## config.mk

```make
export PLATFORM = asap7
export DESIGN_NAME = reg_write_arbiter
export DESIGN_NICKNAME = d
export VERILOG_FILES = /design/src/rtl/reg_write_arbiter_pkg.sv /design/src/rtl/reg_write_arbiter_register_ce.sv /design/src/rtl/reg_write_arbiter.sv
export SDC_FILE = /design/constraint.sdc
export NUM_CORES = 1
export LEC_CHECK = 0
export BUFFER_PORTS_ARGS = -buffer_cell BUFx2_ASAP7_75t_R
export CORE_MARGIN = 1
export CORE_UTILIZATION = 60
export CORNER = BC
export CTS_CLUSTER_DIAMETER = 40
export DETAILED_ROUTE_END_ITERATION = 10
export PLACE_DENSITY = 0.94
export SYNTH_ARGS = -nofsm -noshare
export SYNTH_HDL_FRONTEND = slang
export SYNTH_HIERARCHICAL = 1
export SYNTH_MINIMUM_KEEP_SIZE = 0
export SYNTH_SLANG_ARGS = --single-unit
```

## constraint.sdc

```tcl
# times in ps, capacitances in fF
create_clock -name clk -period 530 [get_ports clk]
set_clock_uncertainty 20 [all_clocks]
set_input_delay 26.5 -clock clk [delete_from_list [all_inputs] [get_ports clk]]
set_output_delay 26.5 -clock clk [all_outputs]
set_load 2 [all_outputs]
```

## src/rtl/reg_write_arbiter_pkg.sv

```systemverilog
// ---------------------------------------------------------------------------
// reg_arb_pkg
// Shared definitions for the register-bank write arbiter.
//   ST_IDLE / ST_WRITE : two-state FSM encoding (legacy 1-bit localparams)
//   clog2()            : ceiling log2, used for address, pointer and counter
//                        widths
// ---------------------------------------------------------------------------
package reg_arb_pkg;

  localparam logic ST_IDLE  = 1'b0;
  localparam logic ST_WRITE = 1'b1;

  // Ceiling log2; clog2(1) returns 0, so callers that need a real bit
  // field clamp the result to at least one bit.
  function automatic int clog2(input int value);
    int result;
    int rem;
    result = 0;
    rem    = value - 1;
    while (rem > 0) begin
      result = result + 1;
      rem    = rem >> 1;
    end
    return result;
  endfunction

endpackage

```

## src/rtl/reg_write_arbiter_register_ce.sv

```systemverilog
// ---------------------------------------------------------------------------
// register_ce
// One N-bit storage word of the register bank.
//   q     : stored value
//   d     : value loaded when ce is high
//   ce    : clock enable
//   clk   : rising-edge clock
//   reset : synchronous active-high reset, clears q to 0
// ---------------------------------------------------------------------------
module register_ce #(
  parameter int N = 8
) (
  output logic [N-1:0] q,
  input  logic [N-1:0] d,
  input  logic         ce,
  input  logic         clk,
  input  logic         reset
);

  // Reset has priority over the enable, so a word being written in the
  // same cycle that reset is sampled still comes up as zero.
  always_ff @(posedge clk) begin
    if (reset) begin
      q <= '0;
    end else if (ce) begin
      q <= d;
    end
  end

endmodule

```

## src/rtl/reg_write_arbiter.sv

```systemverilog
// ---------------------------------------------------------------------------
// reg_write_arbiter
// NREG x WIDTH register bank with one write port shared by NREQ requesters
// under round-robin arbitration, plus a combinational read port.
//   clk, reset : clock and synchronous active-high reset
//   req        : per-requester write request (level)
//   lock       : per-requester burst hold, honoured only while granted
//   wr_addr    : flattened addresses, requester i at [i*AW +: AW]
//   wr_data    : flattened data, requester i at [i*WIDTH +: WIDTH]
//   grant      : registered one-hot grant, zero when idle
//   busy       : high while a write cycle is in progress
//   rd_addr    : read address
//   rd_data    : bank[rd_addr], zero for addresses beyond the bank
// ---------------------------------------------------------------------------
module reg_write_arbiter
  import reg_arb_pkg::*;
#(
  parameter int WIDTH     = 8,
  parameter int NREG      = 8,
  parameter int AW        = clog2(NREG),
  parameter int NREQ      = 4,
  parameter int BURST_MAX = 4
) (
  input  logic                  clk,
  input  logic                  reset,
  input  logic [NREQ-1:0]       req,
  input  logic [NREQ-1:0]       lock,
  input  logic [NREQ*AW-1:0]    wr_addr,
  input  logic [NREQ*WIDTH-1:0] wr_data,
  output logic [NREQ-1:0]       grant,
  output logic                  busy,
  input  logic [AW-1:0]         rd_addr,
  output logic [WIDTH-1:0]      rd_data
);

  localparam int PW = (NREQ > 1) ? clog2(NREQ) : 1;
  localparam int CW = (BURST_MAX > 1) ? clog2(BURST_MAX) : 1;

  logic              state_q, state_d;
  logic [NREQ-1:0]   grant_q, grant_d;
  logic [PW-1:0]     win_q, win_d;
  logic [PW-1:0]     ptr_q, ptr_d;
  logic [CW-1:0]     burst_cnt_q, burst_cnt_d;

  logic              found;
  logic [PW-1:0]     pick;
  logic [PW-1:0]     ptr_after_win;
  logic [AW-1:0]     addr_arr [NREQ];
  logic [WIDTH-1:0]  data_arr [NREQ];
  logic [AW-1:0]     sel_addr;
  logic [WIDTH-1:0]  sel_data;
  logic [NREG-1:0]   word_ce;
  logic [WIDTH-1:0]  bank [NREG];

  // Unpack the flattened request buses so the winner can be selected with
  // a plain array index.
  for (genvar g = 0; g < NREQ; g++) begin : g_unpack
    assign addr_arr[g] = wr_addr[g*AW +: AW];
    assign data_arr[g] = wr_data[g*WIDTH +: WIDTH];
  end

  assign sel_addr = addr_arr[win_q];
  assign sel_data = data_arr[win_q];

  // Round-robin pick: walk the request vector starting at ptr and wrapping,
  // keeping the first requester found. This is the rotate + priority
  // encode folded into one loop.
  always_comb begin
    found = 1'b0;
    pick  = '0;
    for (int i = 0; i < NREQ; i++) begin
      if (!found && req[PW'((int'(ptr_q) + i) % NREQ)]) begin
        found = 1'b1;
        pick  = PW'((int'(ptr_q) + i) % NREQ);
      end
    end
  end

  assign ptr_after_win = (int'(win_q) == NREQ - 1) ? '0 : win_q + PW'(1);

  // FSM next-state logic. IDLE launches a grant for the round-robin winner;
  // WRITE either extends a locked burst or drops back to IDLE and moves the
  // pointer past the requester just served, which is what keeps it fair.
  always_comb begin
    state_d     = state_q;
    grant_d     = grant_q;
    win_d       = win_q;
    ptr_d       = ptr_q;
    burst_cnt_d = burst_cnt_q;
    if (state_q == ST_IDLE) begin
      if (found) begin
        state_d     = ST_WRITE;
        grant_d     = NREQ'(1) << pick;
        win_d       = pick;
        burst_cnt_d = '0;
      end
    end else begin
      if (req[win_q] && lock[win_q] && (burst_cnt_q < CW'(BURST_MAX - 1))) begin
        burst_cnt_d = burst_cnt_q + CW'(1);
      end else begin
        state_d = ST_IDLE;
        grant_d = '0;
        ptr_d   = ptr_after_win;
      end
    end
  end

  // Arbiter state registers; reset can land mid-burst and simply abandons it.
  always_ff @(posedge clk) begin
    if (reset) begin
      state_q     <= ST_IDLE;
      grant_q     <= '0;
      win_q       <= '0;
      ptr_q       <= '0;
      burst_cnt_q <= '0;
    end else begin
      state_q     <= state_d;
      grant_q     <= grant_d;
      win_q       <= win_d;
      ptr_q       <= ptr_d;
      burst_cnt_q <= burst_cnt_d;
    end
  end

  // Register bank. An address past the last word matches no enable, so such
  // a grant cycle is consumed without changing anything.
  for (genvar j = 0; j < NREG; j++) begin : g_bank
    assign word_ce[j] = (state_q == ST_WRITE) && (sel_addr == AW'(j));
    register_ce #(.N(WIDTH)) u_word (
      .q     (bank[j]),
      .d     (sel_data),
      .ce    (word_ce[j]),
      .clk   (clk),
      .reset (reset)
    );
  end

  // Combinational read with no write bypass; unmatched addresses read 0.
  always_comb begin
    rd_data = '0;
    for (int j = 0; j < NREG; j++) begin
      if (rd_addr == AW'(j)) begin
        rd_data = bank[j];
      end
    end
  end

  assign grant = grant_q;
  assign busy  = (state_q == ST_WRITE);

endmodule

```

# Yosys cells after proc, flatten, opt, wreduce, memory -nomap -nowiden
# Index checks and enable logic that the tools add are counted.
# Widths: inputs -> output; s select.
dict set report op_classes {
  n_addsub 5
  multipliers 0
  n_div 0
  order_cmp 7
  eq_ne 17
  shift 1
  muxes 48
  bitwise 3
  reduce_logical 23
}
# cell n
set ops {}
lappend ops {{$mux 8} 10}
lappend ops {{$eq 3x3->1 const B} 8}
lappend ops {{$mux 1} 17}
lappend ops {{$bmux 8 s2} 1}
lappend ops {{$lt 2x4->1 const B} 4}
lappend ops {{$mux 2} 8}
lappend ops {{$logic_and 1x1->1} 13}
lappend ops {{$bmux 1 s2} 6}
lappend ops {{$eq 3x2->1 const B} 4}
lappend ops {{$mux 4} 3}
lappend ops {{$reduce_and 2->1} 4}
lappend ops {{$add 2x1->2 const B} 3}
lappend ops {{$bmux 3 s2} 1}
lappend ops {{$eq 3x1->1 const B} 2}
lappend ops {{$logic_not 3->1} 2}
lappend ops {{$mux 3} 2}
lappend ops {{$add 2x2->2 const B} 2}
lappend ops {{$shl 1x2->4 const A} 1}
lappend ops {{$ge 3x3->1 const B} 1}
lappend ops {{$logic_not 1->1} 3}
lappend ops {{$lt 2x3->1 const B} 1}
lappend ops {{$not 2->3} 1}
lappend ops {{$eq 2x1->1 const B} 1}
lappend ops {{$lt 2x2->1 const B} 1}
lappend ops {{4 further kinds} 5}
dict set report totals {
  ff_bits 75
  latchBits 0
  mem_bits_rw 0
  rom_bits 0
  out_inout_bits 13
  word_cells 117
  n_memories 0
}

# Logic depth before layout (Yosys ltp)
# Gate-level depths: netlist of the first run.
dict set report logic_depth {
  depth_word 16
  mapped_depth 9
  ltp_nobuf 6
}

# Hierarchy
# The synthesis of the first run kept the hierarchy.
# mod n_inst cells_each area_each_um2 seq_area_each_um2
set by_module_without_submodules {}
lappend by_module_without_submodules {register_ce 8 42 5.409 2.333}
lappend by_module_without_submodules {reg_write_arbiter 1 242 26.361 3.208}

# Least setup slack after synthesis of the first run
# No wires, ideal clock.
dict set report synth_path {
  path_kind {register to register}
  startpoint {register win_q[0]}
  endpoint {register g_bank[4].u_word.q[6]}
  setup_time_ps 14.2
  arrival_time_ps 200.7
  required_time_ps 495.8
  setup_slack_ps 295.1
  path_stages_with_launch 9
  path_buffers 3
  cell_sequence {DFFHQNx1 > BUFx4f > BUFx4f > OA211x2 > AO21x1 > AND3x1 > BUFx6f > OR2x2 > AOI21x1}
}
dict set report synth_via {
  elab_chain_cells 6
}
# item line
set synth_rtl {}
lappend synth_rtl {{start, declared} reg_write_arbiter.sv:41} ;# logic [PW-1:0] win_q, win_d;
lappend synth_rtl {{start signal, assigned} reg_write_arbiter.sv:119} ;# win_q <= win_d;
lappend synth_rtl {{$not 2->3 (implied by the code)} reg_write_arbiter.sv:62} ;# assign sel_addr = addr_arr[win_q];
lappend synth_rtl {{$bmux 3 s2} reg_write_arbiter.sv:62}
lappend synth_rtl {{$mux 3 (implied by the code) (2 in series)} reg_write_arbiter.sv:62}
lappend synth_rtl {{$eq 3x3->1} reg_write_arbiter.sv:128} ;# assign word_ce[j] = (state_q == ST_WRITE) && (sel_addr == AW'(j));
lappend synth_rtl {{$logic_and 1x1->1} reg_write_arbiter.sv:128}
lappend synth_rtl {{via word_ce[4]} reg_write_arbiter.sv:52} ;# logic [NREG-1:0] word_ce;
lappend synth_rtl {{end signal, assigned} reg_write_arbiter_register_ce.sv:24} ;# q <= '0;
lappend synth_rtl {{end signal, assigned} reg_write_arbiter_register_ce.sv:26} ;# q <= d;
lappend synth_rtl {{end, declared} reg_write_arbiter_register_ce.sv:13} ;# output logic [N-1:0] q,
# The timed path passes the listed nets, and every way through them passes these cells. The select of a mux whose other input is x is not followed.
# A chain may end at the register's enable or synchronous reset.

# Final worst setup path of the first run
dict set report layout_path {
  startpoint {register win_q[0]}
  endpoint {register g_bank[2].u_word.q[7]}
}
dict set report layout_via {
  elab_chain_cells 6
}
# item line
set layout_rtl {}
lappend layout_rtl {{$not 2->3 (implied by the code)} reg_write_arbiter.sv:62}
lappend layout_rtl {{$bmux 3 s2} reg_write_arbiter.sv:62}
lappend layout_rtl {{$mux 3 (implied by the code) (2 in series)} reg_write_arbiter.sv:62}
lappend layout_rtl {{$eq 3x2->1} reg_write_arbiter.sv:128}
lappend layout_rtl {{$logic_and 1x1->1} reg_write_arbiter.sv:128}
lappend layout_rtl {{via word_ce[2]} reg_write_arbiter.sv:52}
lappend layout_rtl {{end signal, assigned} reg_write_arbiter_register_ce.sv:24}
lappend layout_rtl {{end signal, assigned} reg_write_arbiter_register_ce.sv:26}
lappend layout_rtl {{end, declared} reg_write_arbiter_register_ce.sv:13}
# The timed path passes the listed nets, and every way through them passes these cells. The select of a mux whose other input is x is not followed.

==> summary.md, run 1 <==
| Metric | Value |
|---|---|
| # IOs | 70 |
| Final Slew Violations | 0 |
| Comb pwr share | 0.271 |
| First-pass GRT wire length | 2220 um |
| Worst setup SP type | register |
| Detailed-router iteration count before antenna repair | 4 |
| Top cell type's share of synthesized area | 0.314 |
| Asr flop ratio synth | 0 |
| Clock Sinks | 75 |
| Worst vdd ir | 0.00321 V |
| Max Root-Sink Buffers | 2 |
| Worst-margin pin slew | 179 ps |
| Layout cell share with drive strength beyond 1 | 0.385 |
| Syn Std Cell Area | 69.6 um2 |
| Layout area overhead | 8.23% |
| Hold_sp | req[3] |
| HP Class | in -> reg |
| Die H | 12.8 um |
| Kind of critical path | reg -> reg |
| Unrepaired setup endpoints after global routing | false |
| Via count | 5,012 |
| Rel. slew slack | 0.440 |
| Initial drt markers | 93 |
| CTS buffer count | 9 |
| Syn Inst Count | 578 |
| Critical-path cell list | INVx2 -> OAI21x1 -> AO21x1 -> AND3x1 -> OR2x4 -> AOI21x1 |
| Data required time of the critical path | 552 ps |
| Sequential cell fraction of total power | 0.443 |
| Setup Total Neg Slack | 0 ps |
| Total detailed-routing wirelength | 1350 um |
| Final hold vios | 0 |
| NetSw | 0.175 mW |
| Slowest cell on crit path | DFFHQNx1 |
| Final HPWL DP | 995 um |
| Final core utilization | 0.666 |
| GP Congestion | 0.569 |
| Final Critical Period | 355 ps |
| Hold Crit Endpoint | burst_cnt_q[1] |
| Clock root buffer master | BUFx4 |
| Library cells used by synthesis | 41 |
| H-tree Lvls | 3 |
| GR Util All Layers | 0.104 |
| Die X-Extent | 12.8 um |
| Worst reg2reg path startpoint | win_q[0] |
| Commonest register cell after synthesis | DFFHQNx1 |
| Commonest non-fill, non-tap cell in the layout | INVx1 |
| Pint | 0.374 mW |
| Antenna fix cells | 0 |
| Crit path max-delay family | flip-flops |
| Nets | 686 |
| Skew-Pair Late Insertion Delay | 47 ps |
| Setup crit end kind | register |
| Final setup vio count | 0 |
| Post-CTS sizing | 0 |
| # DRC | 0 |
| Synthesized flop and latch total | 75 |
| Post-synthesis sequential area ratio | 0.314 |
| Max stage delay on crit path | 100 ps |
| Grt total ovfl | 0 |
| Area leader, netlist | DFFHQNx1 |
| Largest net degree at the start of global routing | 37 |
| Number of cell rows | 39 |
| Syn_nets | 635 |
| Post-DRT Antenna Nets | 0 |
| Starting density of the core | 0.615 |
| Via/cell ratio | 7.04 |
| Crit path buf inv count | 1 |
| Static leakage | 53.7 nW |
| Post-CTS Setup Repair Bufs | 0 |
| Clock Power Share | 0.286 |
| Most frequent cells in the layout | INVx1 (81), DFFHQNx1 (75), NAND2x1 (72), BUFx2 (71), AOI21x1 (68) |
| DIE AREA | 163 um2 |
| Synth warn | 40 |
| WP depth | 6 |
| CTS tree | built |
| Sw frac | 0.319 |
| PD cells | 7290 nW/um2 |
| Fin crit share | 0.669 |
| R2R setup slack | 175 ps |
| Avg Inst Size Synth | 0.120 um2 |
| Wire per inst | 1.90 um |
| Max_cap viols | 0 |
| Core area | 113 um2 |
| Status | complete, no violations |
| Crit Path Max Fanout | 31 |
| FF-to-FF path depth | 6 |
| Reg clk slew, reported paths | 19 ps |
| Port Buffers | 69 |
| Fmax | 2820 MHz |
| Worst hold path depth | 4 |
| Worst r2r dst | g_bank[2].u_word/q[7] |
| Arrival time at the worst endpoint | 377 ps |
| Ranking of synthesized cells by area | DFFHQNx1 (31%), AOI21x1 (11%), NAND2x1 (9.0%), OR2x4 (8.0%), AO21x1 (5.3%) |
| Number of global-route vias before repair | 4,781 |
[final cells by class]
class / instances / area (um2)
flip-flops and latches: 75 / 21.9
clock inverters: 4 / 0.365
multi-input cells: 386 / 40.3
inverters: 85 / 3.82
well taps: 78 / 2.27
repair buffers: 72 / 5.26
fillers: 523 / 37.8
clock buffers: 12 / 1.50
[cells in the mapped netlist, types with 2 or more instances]
cell type  number
DFFHQNx1       75
OR3x1           2
AND2x2         36
AO33x2          3
BUFx6f         13
OA21x2         12
AND2x4          4
NOR2x1          6
INVx1          81
NAND2x1        72
AO32x1          7
BUFx3           3
BUFx4f          3
BUFx2          11
AO221x1         7
AO211x2         2
INVx2           2
OR2x2          27
AO22x1          8
OAI21x1         2
AO21x1         42
AO221x2         2
OR2x4          48
AND3x2          4
NOR3x1          2
AND3x1         13
OA211x2        10
AOI21x1        68
[worst min-delay path, cell delays in order]
cell	delay [ps]
BUFx2	14
OR4x2	14
AND2x2	18
AOI211x1	9
[state kept, by name, summed over array words and instances (netlist names)]
register and flops:
burst_cnt_q 2, win_q 2, busy 1, grant 4, ptr_q 2, g_bank.u_word/q 64
[per-stage QoR]
stage	cells	cell area (um2)	worst slack (ps)	total power, mW	hold WS, ps
6_report	712	75.4	175	0.550	2.09
5_1_grt	712	75.4	168	0.563	2.68
4_1_cts	712	75.4	186	0.550	0.543
3_5_place_dp	694	73.4	184	0.400	20.1
3_3_place_gp	694	73.4	191	0.397	19.3
2_1_floorplan	578	69.6	295	0.383	1.76
[power groups by stage]
stage | Combinational (mW) | Clock, mW | Sequential, mW
5_1_grt | 0.155 | 0.164 | 0.244
3_5_place_dp | 0.148 | 0 | 0.252
3_3_place_gp | 0.146 | 0 | 0.251
4_1_cts | 0.149 | 0.157 | 0.244
6_report | 0.149 | 0.157 | 0.244
2_1_floorplan | 0.137 | 0 | 0.246
[cells by family after synthesis]
logic type / Yosys count / share of synthesized area
flip-flops: 75 / 0.314
AND/OR/NAND/NOR: 218 / 0.302
AO/OA/AOI/OAI: 167 / 0.274
XOR/XNOR: 1 / 0.00230
buffers and inverters: 117 / 0.108
[worst max-delay path by stage]
| stage | startpoint | to |
|---|---|---|
| final | win_q[0] | g_bank[2].u_word/q[7] |
| after detailed placement | win_q[0] | g_bank[2].u_word/q[0] |
| after global routing | win_q[0] | g_bank[2].u_word/q[7] |
| after CTS | win_q[0] | g_bank[2].u_word/q[7] |
| after floorplan | win_q[0] | g_bank[4].u_word/q[6] |
| after global placement | win_q[0] | g_bank[2].u_word/q[0] |
[layer usage]
layer | part of all wire | vias up | wire, um | track usage
M1 | - | 1984 | - | -
M2 | 0.36 | 2626 | 489 | 0.238
M3 | 0.47 | 366 | 639 | 0.200
M4 | 0.14 | 36 | 189 | 0.0420
M5 | 0.027 | 0 | 36 | 0.0278
M6 | 0 | 0 | 0 | 0
M7 | 0 | - | 0 | 0
[what timing repair did]
item                                    4_1_cts  5_1_grt
hold buffers                                  2        0
endpoints found under the setup margin        0        0
endpoints found under the hold margin         2        0
Note: power is estimated with default switching activity, not from simulation.
==> run 2: changes to the inputs <==
- ABC_AREA: default -> 1
- CORE_UTILIZATION: 60 -> 54
- PLACE_DENSITY: 0.94 -> 0.89
- clock period: 530 -> 320 ps (I/O delays scaled with it)
==> summary.md, run 2 <==
| Metric | Value |
|---|---|
| Status | complete, no violations |
| Total detailed-routing wirelength | 1560 um |
| Grt total ovfl | 0 |
| Final HPWL DP | 1240 um |
| Post-DRT Antenna Nets | 0 |
| Synth warn | 40 |
| M4 WL | 147 um |
| Final core utilization | 0.603 |
| H-tree Lvls | 3 |
| Unrepaired setup endpoints after global routing | false |
| Die X-Extent | 14.4 um |
| Post-route cell area | 90.2 um2 |
| Via count | 5,442 |
| Post-synthesis adder-cell area fraction | 0 |
| M3 WL | 812 um |
| Largest register FFs | 64 |
| Layout area overhead | 9.45% |
| # DRC | 0 |
| Core area | 150 um2 |
| Nets | 751 |
| CTS buffer count | 9 |
| DIE AREA | 206 um2 |
| Commonest non-fill, non-tap cell in the layout | NOR2x2 |
| Worst-margin pin slew | 92.2 ps |
| Top cell type's share of synthesized area | 0.265 |
| Simple-gate area share of the yosys netlist | 0.356 |
| Worst vdd ir | 0.00459 V |
| Count leader, synth | NOR2x2 |
| Static leakage | 57.7 nW |
| Clock Sinks | 75 |
| GR Util All Layers | 0.0967 |
| Detailed-router iteration count before antenna repair | 4 |
| Final Slew Violations | 0 |
| Post-CTS Setup Repair Bufs | 0 |
| Syn Std Cell Area | 82.4 um2 |
| Clock root buffer master | BUFx4 |
| Largest family of logic cells by synthesized area | simple AND/OR/NAND/NOR gates |
| Number of global-route vias before repair | 5,270 |
| Fin crit share | 0.890 |
| Kind of critical path | reg -> reg |
| Die H | 14.4 um |
| GP Congestion | 0.571 |
| Max_cap viols | 0 |
| Data required time of the critical path | 340 ps |
| Starting density of the core | 0.551 |
| Max Root-Sink Buffers | 2 |
| Commonest register cell after synthesis | DFFHQNx1 |
| Fmax | 3510 MHz |
| Final setup vio count | 0 |
| Antenna fix cells | 0 |
| Final hold vios | 0 |
| HP Class | in -> reg |
| Cells after DPL | 771 |
| Layout cell share with drive strength beyond 1 | 0.399 |
| Post-synthesis compound-gate area fraction | 0.229 |
| PD cells | 16,100 nW/um2 |
| Post-synthesis sequential area ratio | 0.265 |
| M2 WL | 540 um |
| Largest net degree at the start of global routing | 29 |
| Top reg by flops | g_bank.u_word/q |
| Synth top cells by count | NOR2x2 (128), INVx1 (93), OAI21x1 (76) |
| Syn Inst Count | 623 |
| # IOs | 70 |
| Syn_nets | 680 |
| CTS tree | built |
| First-pass GRT wire length | 2550 um |
| Port Buffers | 69 |
| Reg clk slew, reported paths | 19 ps |
| Asr flop ratio synth | 0 |
| Non-filler cells in the finished layout | 789 |
| Final Critical Period | 285 ps |
| Rel. slew slack | 0.712 |
| Filler cells | 691 |
| Area after DPL | 87.5 um2 |
| Most frequent cells in the layout | NOR2x2 (128), INVx1 (93), OAI21x1 (76), DFFHQNx1 (75), BUFx2 (71) |
| Final hold slack | 1.75 ps |
| Skew-Pair Late Insertion Delay | 48 ps |
| Setup Total Neg Slack | 0 ps |
| Ranking of synthesized cells by area | DFFHQNx1 (27%), NOR2x2 (23%), OAI21x1 (11%), NAND2x1 (5.4%), INVx1 (4.9%) |
| Wire per inst | 1.98 um |
| Avg Inst Size Synth | 0.132 um2 |
| XOR/XNOR Fraction of Synth Area | 0.00195 |
| Synthesized flop and latch total | 75 |
| Number of cell rows | 45 |
| Crit Path Max Fanout | 28 |
| Post-CTS sizing | 0 |
| Via/cell ratio | 6.90 |
| Worst setup SP type | register |
| Library cells used by synthesis | 32 |
| Arrival time at the worst endpoint | 305 ps |
| Area leader, netlist | DFFHQNx1 |
| Setup crit end kind | register |
| Initial drt markers | 67 |
run 2: cell count changes in the layout (fill, tap and decap cells not counted), sizes merged, moves of 11 or more:
cell	delta
NOR2	+146
AND2	-27
AO21	-13
OAI21	+74
BUF	+11
OR2	-72
AOI21	-47
AO32	+13
NAND2	-17
AND3	-11
INV	+22
run 2: logic make-up after synthesis:
family	after synthesis
simple gates	241
compound gates	167
flops	75
xor+xnor	1
buf+inv	139
run 2: stage by stage:
| stage | power, mW | worst slack (ps) |
|---|---|---|
| 3_3_place_gp | 1.14 | 39.2 |
| 5_1_grt | 1.49 | 23.5 |
| 4_1_cts | 1.45 | 39.0 |
| 6_report | 1.45 | 35.2 |
| 2_1_floorplan | 1.09 | 64.1 |
| 3_5_place_dp | 1.15 | 34.8 |
run 2: power by group:
| group | total (mW) | switching [mW] | internal (mW) |
|---|---|---|---|
| registers | 0.456 | 0.0212 | 0.435 |
| clock network | 0.313 | 0.145 | 0.168 |
| logic | 0.683 | 0.470 | 0.214 |
run 2: worst max-delay path, cell delays in order (launching register included):
cell	delay, ps
DFFHQNx1	41
BUFx3	39
OAI21x1	10
AO21x1	19
NAND2x1	16
INVx1	13
NAND2x1	16
NOR2x1	33
BUFx6f	30
CKINVDCx16	10
NOR2x2	9
NOR2x2	8
run 2: area by class of cell:
cell class	instances	area (um2)	share of cell area
multi-input combinational	409	48.3	0.536
sequential	75	21.9	0.242
inverter	116	8.50	0.0942
timing repair buffer	83	6.34	0.0703
tap	90	2.62	0.0291
clock buffer	12	1.91	0.0212
clock inverter	4	0.612	0.00679
run 2: path summary, 6_finish.rpt:
check	startpoint	endpoint	slack, ps	cells after the start
max reg2reg	win_q[0]	g_bank[4].u_word/q[5]	35	11
min reg2reg	burst_cnt_q[1]	burst_cnt_q[1]	15	1
min	lock[3]	ptr_q[1]	2	7
max	win_q[0]	g_bank[4].u_word/q[5]	35	11
run 2: routing by layer:
metal | part of all wire | GRT usage | vias up
M6 | 0 | 0 | 0
M7 | 0 | 0 | -
M2 | 0.35 | 0.207 | 2942
M5 | 0.038 | 0.0262 | 0
M3 | 0.52 | 0.204 | 315
M1 | - | - | 2123
M4 | 0.094 | 0.0299 | 62
run 2: what timing repair did:
item                                    in CTS  in global routing
endpoints found under the hold margin        4                  0
hold buffers                                 2                  0
endpoints found under the setup margin       0                  0
==> run 3: changes to the inputs <==
--- a/config.mk
+++ b/config.mk
@@ -9,9 +9,10 @@
 export BUFFER_PORTS_ARGS = -buffer_cell BUFx2_ASAP7_75t_R
 export CORE_MARGIN = 1
-export CORE_UTILIZATION = 54
+export CORE_UTILIZATION = 55
 export CORNER = BC
+export CTS_BUF_LIST = BUFx8_ASAP7_75t_R
 export CTS_CLUSTER_DIAMETER = 40
 export DETAILED_ROUTE_END_ITERATION = 10
-export PLACE_DENSITY = 0.89
+export PLACE_DENSITY = 0.9
 export SYNTH_ARGS = -nofsm -noshare
 export SYNTH_HDL_FRONTEND = slang
==> constraint.sdc (replaced) <==
# times in ps, capacitances in fF
create_clock -name clk -period 320 [get_ports clk]
set_clock_uncertainty 20 [all_clocks]
set_input_delay 48 -clock clk [delete_from_list [all_inputs] [get_ports clk]]
set_output_delay 48 -clock clk [all_outputs]
set_load 2 [all_outputs]
==> summary.md, run 3 (same netlist as run 2, synthesis figures left out) <==
| Metric | Value |
|---|---|
| Reg clk slew, reported paths | 13 ps |
| Final HPWL DP | 1230 um |
| Worst Setup SP | win_q[1] |
| Hold_sp | burst_cnt_q[1] |
| Core area | 148 um2 |
| Most frequent cells in the layout | NOR2x2 (128), INVx1 (94), OAI21x1 (76), DFFHQNx1 (75), BUFx2 (69) |
| Non-filler cells in the finished layout | 787 |
| Grt total ovfl | 0 |
| Number of cell rows | 45 |
| Clock Sinks | 75 |
| Detailed-router iteration count before antenna repair | 4 |
| Post-CTS sizing | 0 |
| Crit Path Max Fanout | 14 |
| Port Buffers | 69 |
| CTS buffer count | 9 |
| Initial drt markers | 153 |
| FF-to-FF path depth | 11 |
| Largest register FFs | 64 |
| Rel. slew slack | 0.732 |
| Top reg by flops | g_bank.u_word/q |
| Fin crit share | 0.894 |
| Slowest cell on crit path | DFFHQNx1 |
| CTS tree | built |
| Commonest non-fill, non-tap cell in the layout | NOR2x2 |
| Layout area overhead | 8.93% |
| First-pass GRT wire length | 2470 um |
| Max stage delay on crit path | 50 ps |
| # IOs | 70 |
| PD cells | 16,000 nW/um2 |
| Clock root buffer master | BUFx8 |
| M2 WL | 518 um |
| Cts-stage hold buffer count | 0 |
| GP Congestion | 0.619 |
| Largest net degree at the start of global routing | 29 |
| M4 WL | 168 um |
| Data required time of the critical path | 334 ps |
| Final Critical Period | 286 ps |
| Worst vdd ir | 0.00409 V |
| HP Class | reg -> reg |
| M3 WL | 798 um |
| Skew-Pair Late Insertion Delay | 41 ps |
| Top layer in use | M5 |
| Worst setup SP type | register |
| Max Root-Sink Buffers | 2 |
| # DRC | 0 |
| Arrival time at the worst endpoint | 300 ps |
| Kind of critical path | reg -> reg |
| Setup Total Neg Slack | 0 ps |
| Layout cell share with drive strength beyond 1 | 0.396 |
| Final Slew Violations | 0 |
| Crit path to | g_bank[4].u_word/q[1] |
| Via count | 5,338 |
| Max_cap viols | 0 |
| H-tree Lvls | 3 |
| Final hold vios | 0 |
| Die X-Extent | 14.2 um |
| Post-CTS Setup Repair Bufs | 0 |
| Starting density of the core | 0.556 |
| Antenna fix cells | 0 |
| GR Util All Layers | 0.0984 |
| Total detailed-routing wirelength | 1560 um |
| Static leakage | 57.5 nW |
| Setup crit end kind | register |
| Wire per inst | 1.98 um |
| Worst-margin pin slew | 85.9 ps |
| Number of global-route vias before repair | 5,170 |
| Worst hold path depth | 1 |
| Unrepaired setup endpoints after global routing | false |
| Final setup vio count | 0 |
| Nets | 749 |
| Fmax | 3500 MHz |
| Worst r2r dst | g_bank[4].u_word/q[1] |
| R2R setup slack | 34 ps |
| Status | complete, no violations |
| DIE AREA | 203 um2 |
| Critical-path cell list | INVx2 -> OA21x2 -> OAI21x1 -> NAND2x1 -> INVx1 -> NAND2x1 -> NOR2x1 -> BUFx6f -> CKINVDCx16 -> NOR2x2 -> NOR2x2 |
| Worst reg2reg path startpoint | win_q[1] |
| Cells after DPL | 771 |
| Die H | 14.2 um |
| Via/cell ratio | 6.78 |
| Post-DRT Antenna Nets | 0 |
run 3: layout make-up:
type	count	area (um2)
Multi-Input combinational cell	409	48.3
Tap cell	90	2.62
Clock inverter	6	0.496
Sequential cell	75	21.9
Clock buffer	10	1.75
Fill cell	677	58.5
Inverter	116	8.50
Timing Repair Buffer	81	6.20
run 3: how the worst min path moves through the flow:
stage	to	slack, ps
floorplan	burst_cnt_q[1]	14
global placement	burst_cnt_q[1]	15
detailed placement	burst_cnt_q[1]	16
CTS	burst_cnt_q[1]	16
global route	burst_cnt_q[1]	17
finish	burst_cnt_q[1]	16
run 3: critical path: cells and delay by family, from the launching register on:
family	cells	cell delay, ps
AND/OR/NAND/NOR	5	85
flip-flops	1	50
buffers and inverters	4	82
AO/OA/AOI/OAI	2	31
run 3: report_power, final:
part | internal [mW] | leakage [nW] | switching [mW]
logic | 0.214 | 43.3 | 0.468
clock network | 0.152 | 1.88 | 0.144
registers | 0.438 | 12.3 | 0.0214
run 3: per-stage QoR:
step | power (mW) | utilization | instance area (um2) | hold WS [ps] | setup slack, ps
5_1_grt | 1.48 | 0.606 | 89.8 | 16.6 | 26.4
3_3_place_gp | 1.14 | 0.590 | 87.5 | 15.0 | 39.9
3_5_place_dp | 1.15 | 0.590 | 87.5 | 16.0 | 34.7
2_1_floorplan | 1.09 | - | 82.4 | 14.0 | 64.1
4_1_cts | 1.44 | 0.606 | 89.8 | 16.4 | 38.4
6_report | 1.44 | 0.606 | 89.8 | 15.9 | 34.0
run 3: routing by layer:
| layer | vias up | GRT usage |
|---|---|---|
| M1 | 2119 | - |
| M2 | 2791 | 0.203 |
| M3 | 354 | 0.210 |
| M4 | 74 | 0.0371 |
| M5 | 0 | 0.0271 |
| M6 | 0 | 0 |
| M7 | - | 0 |
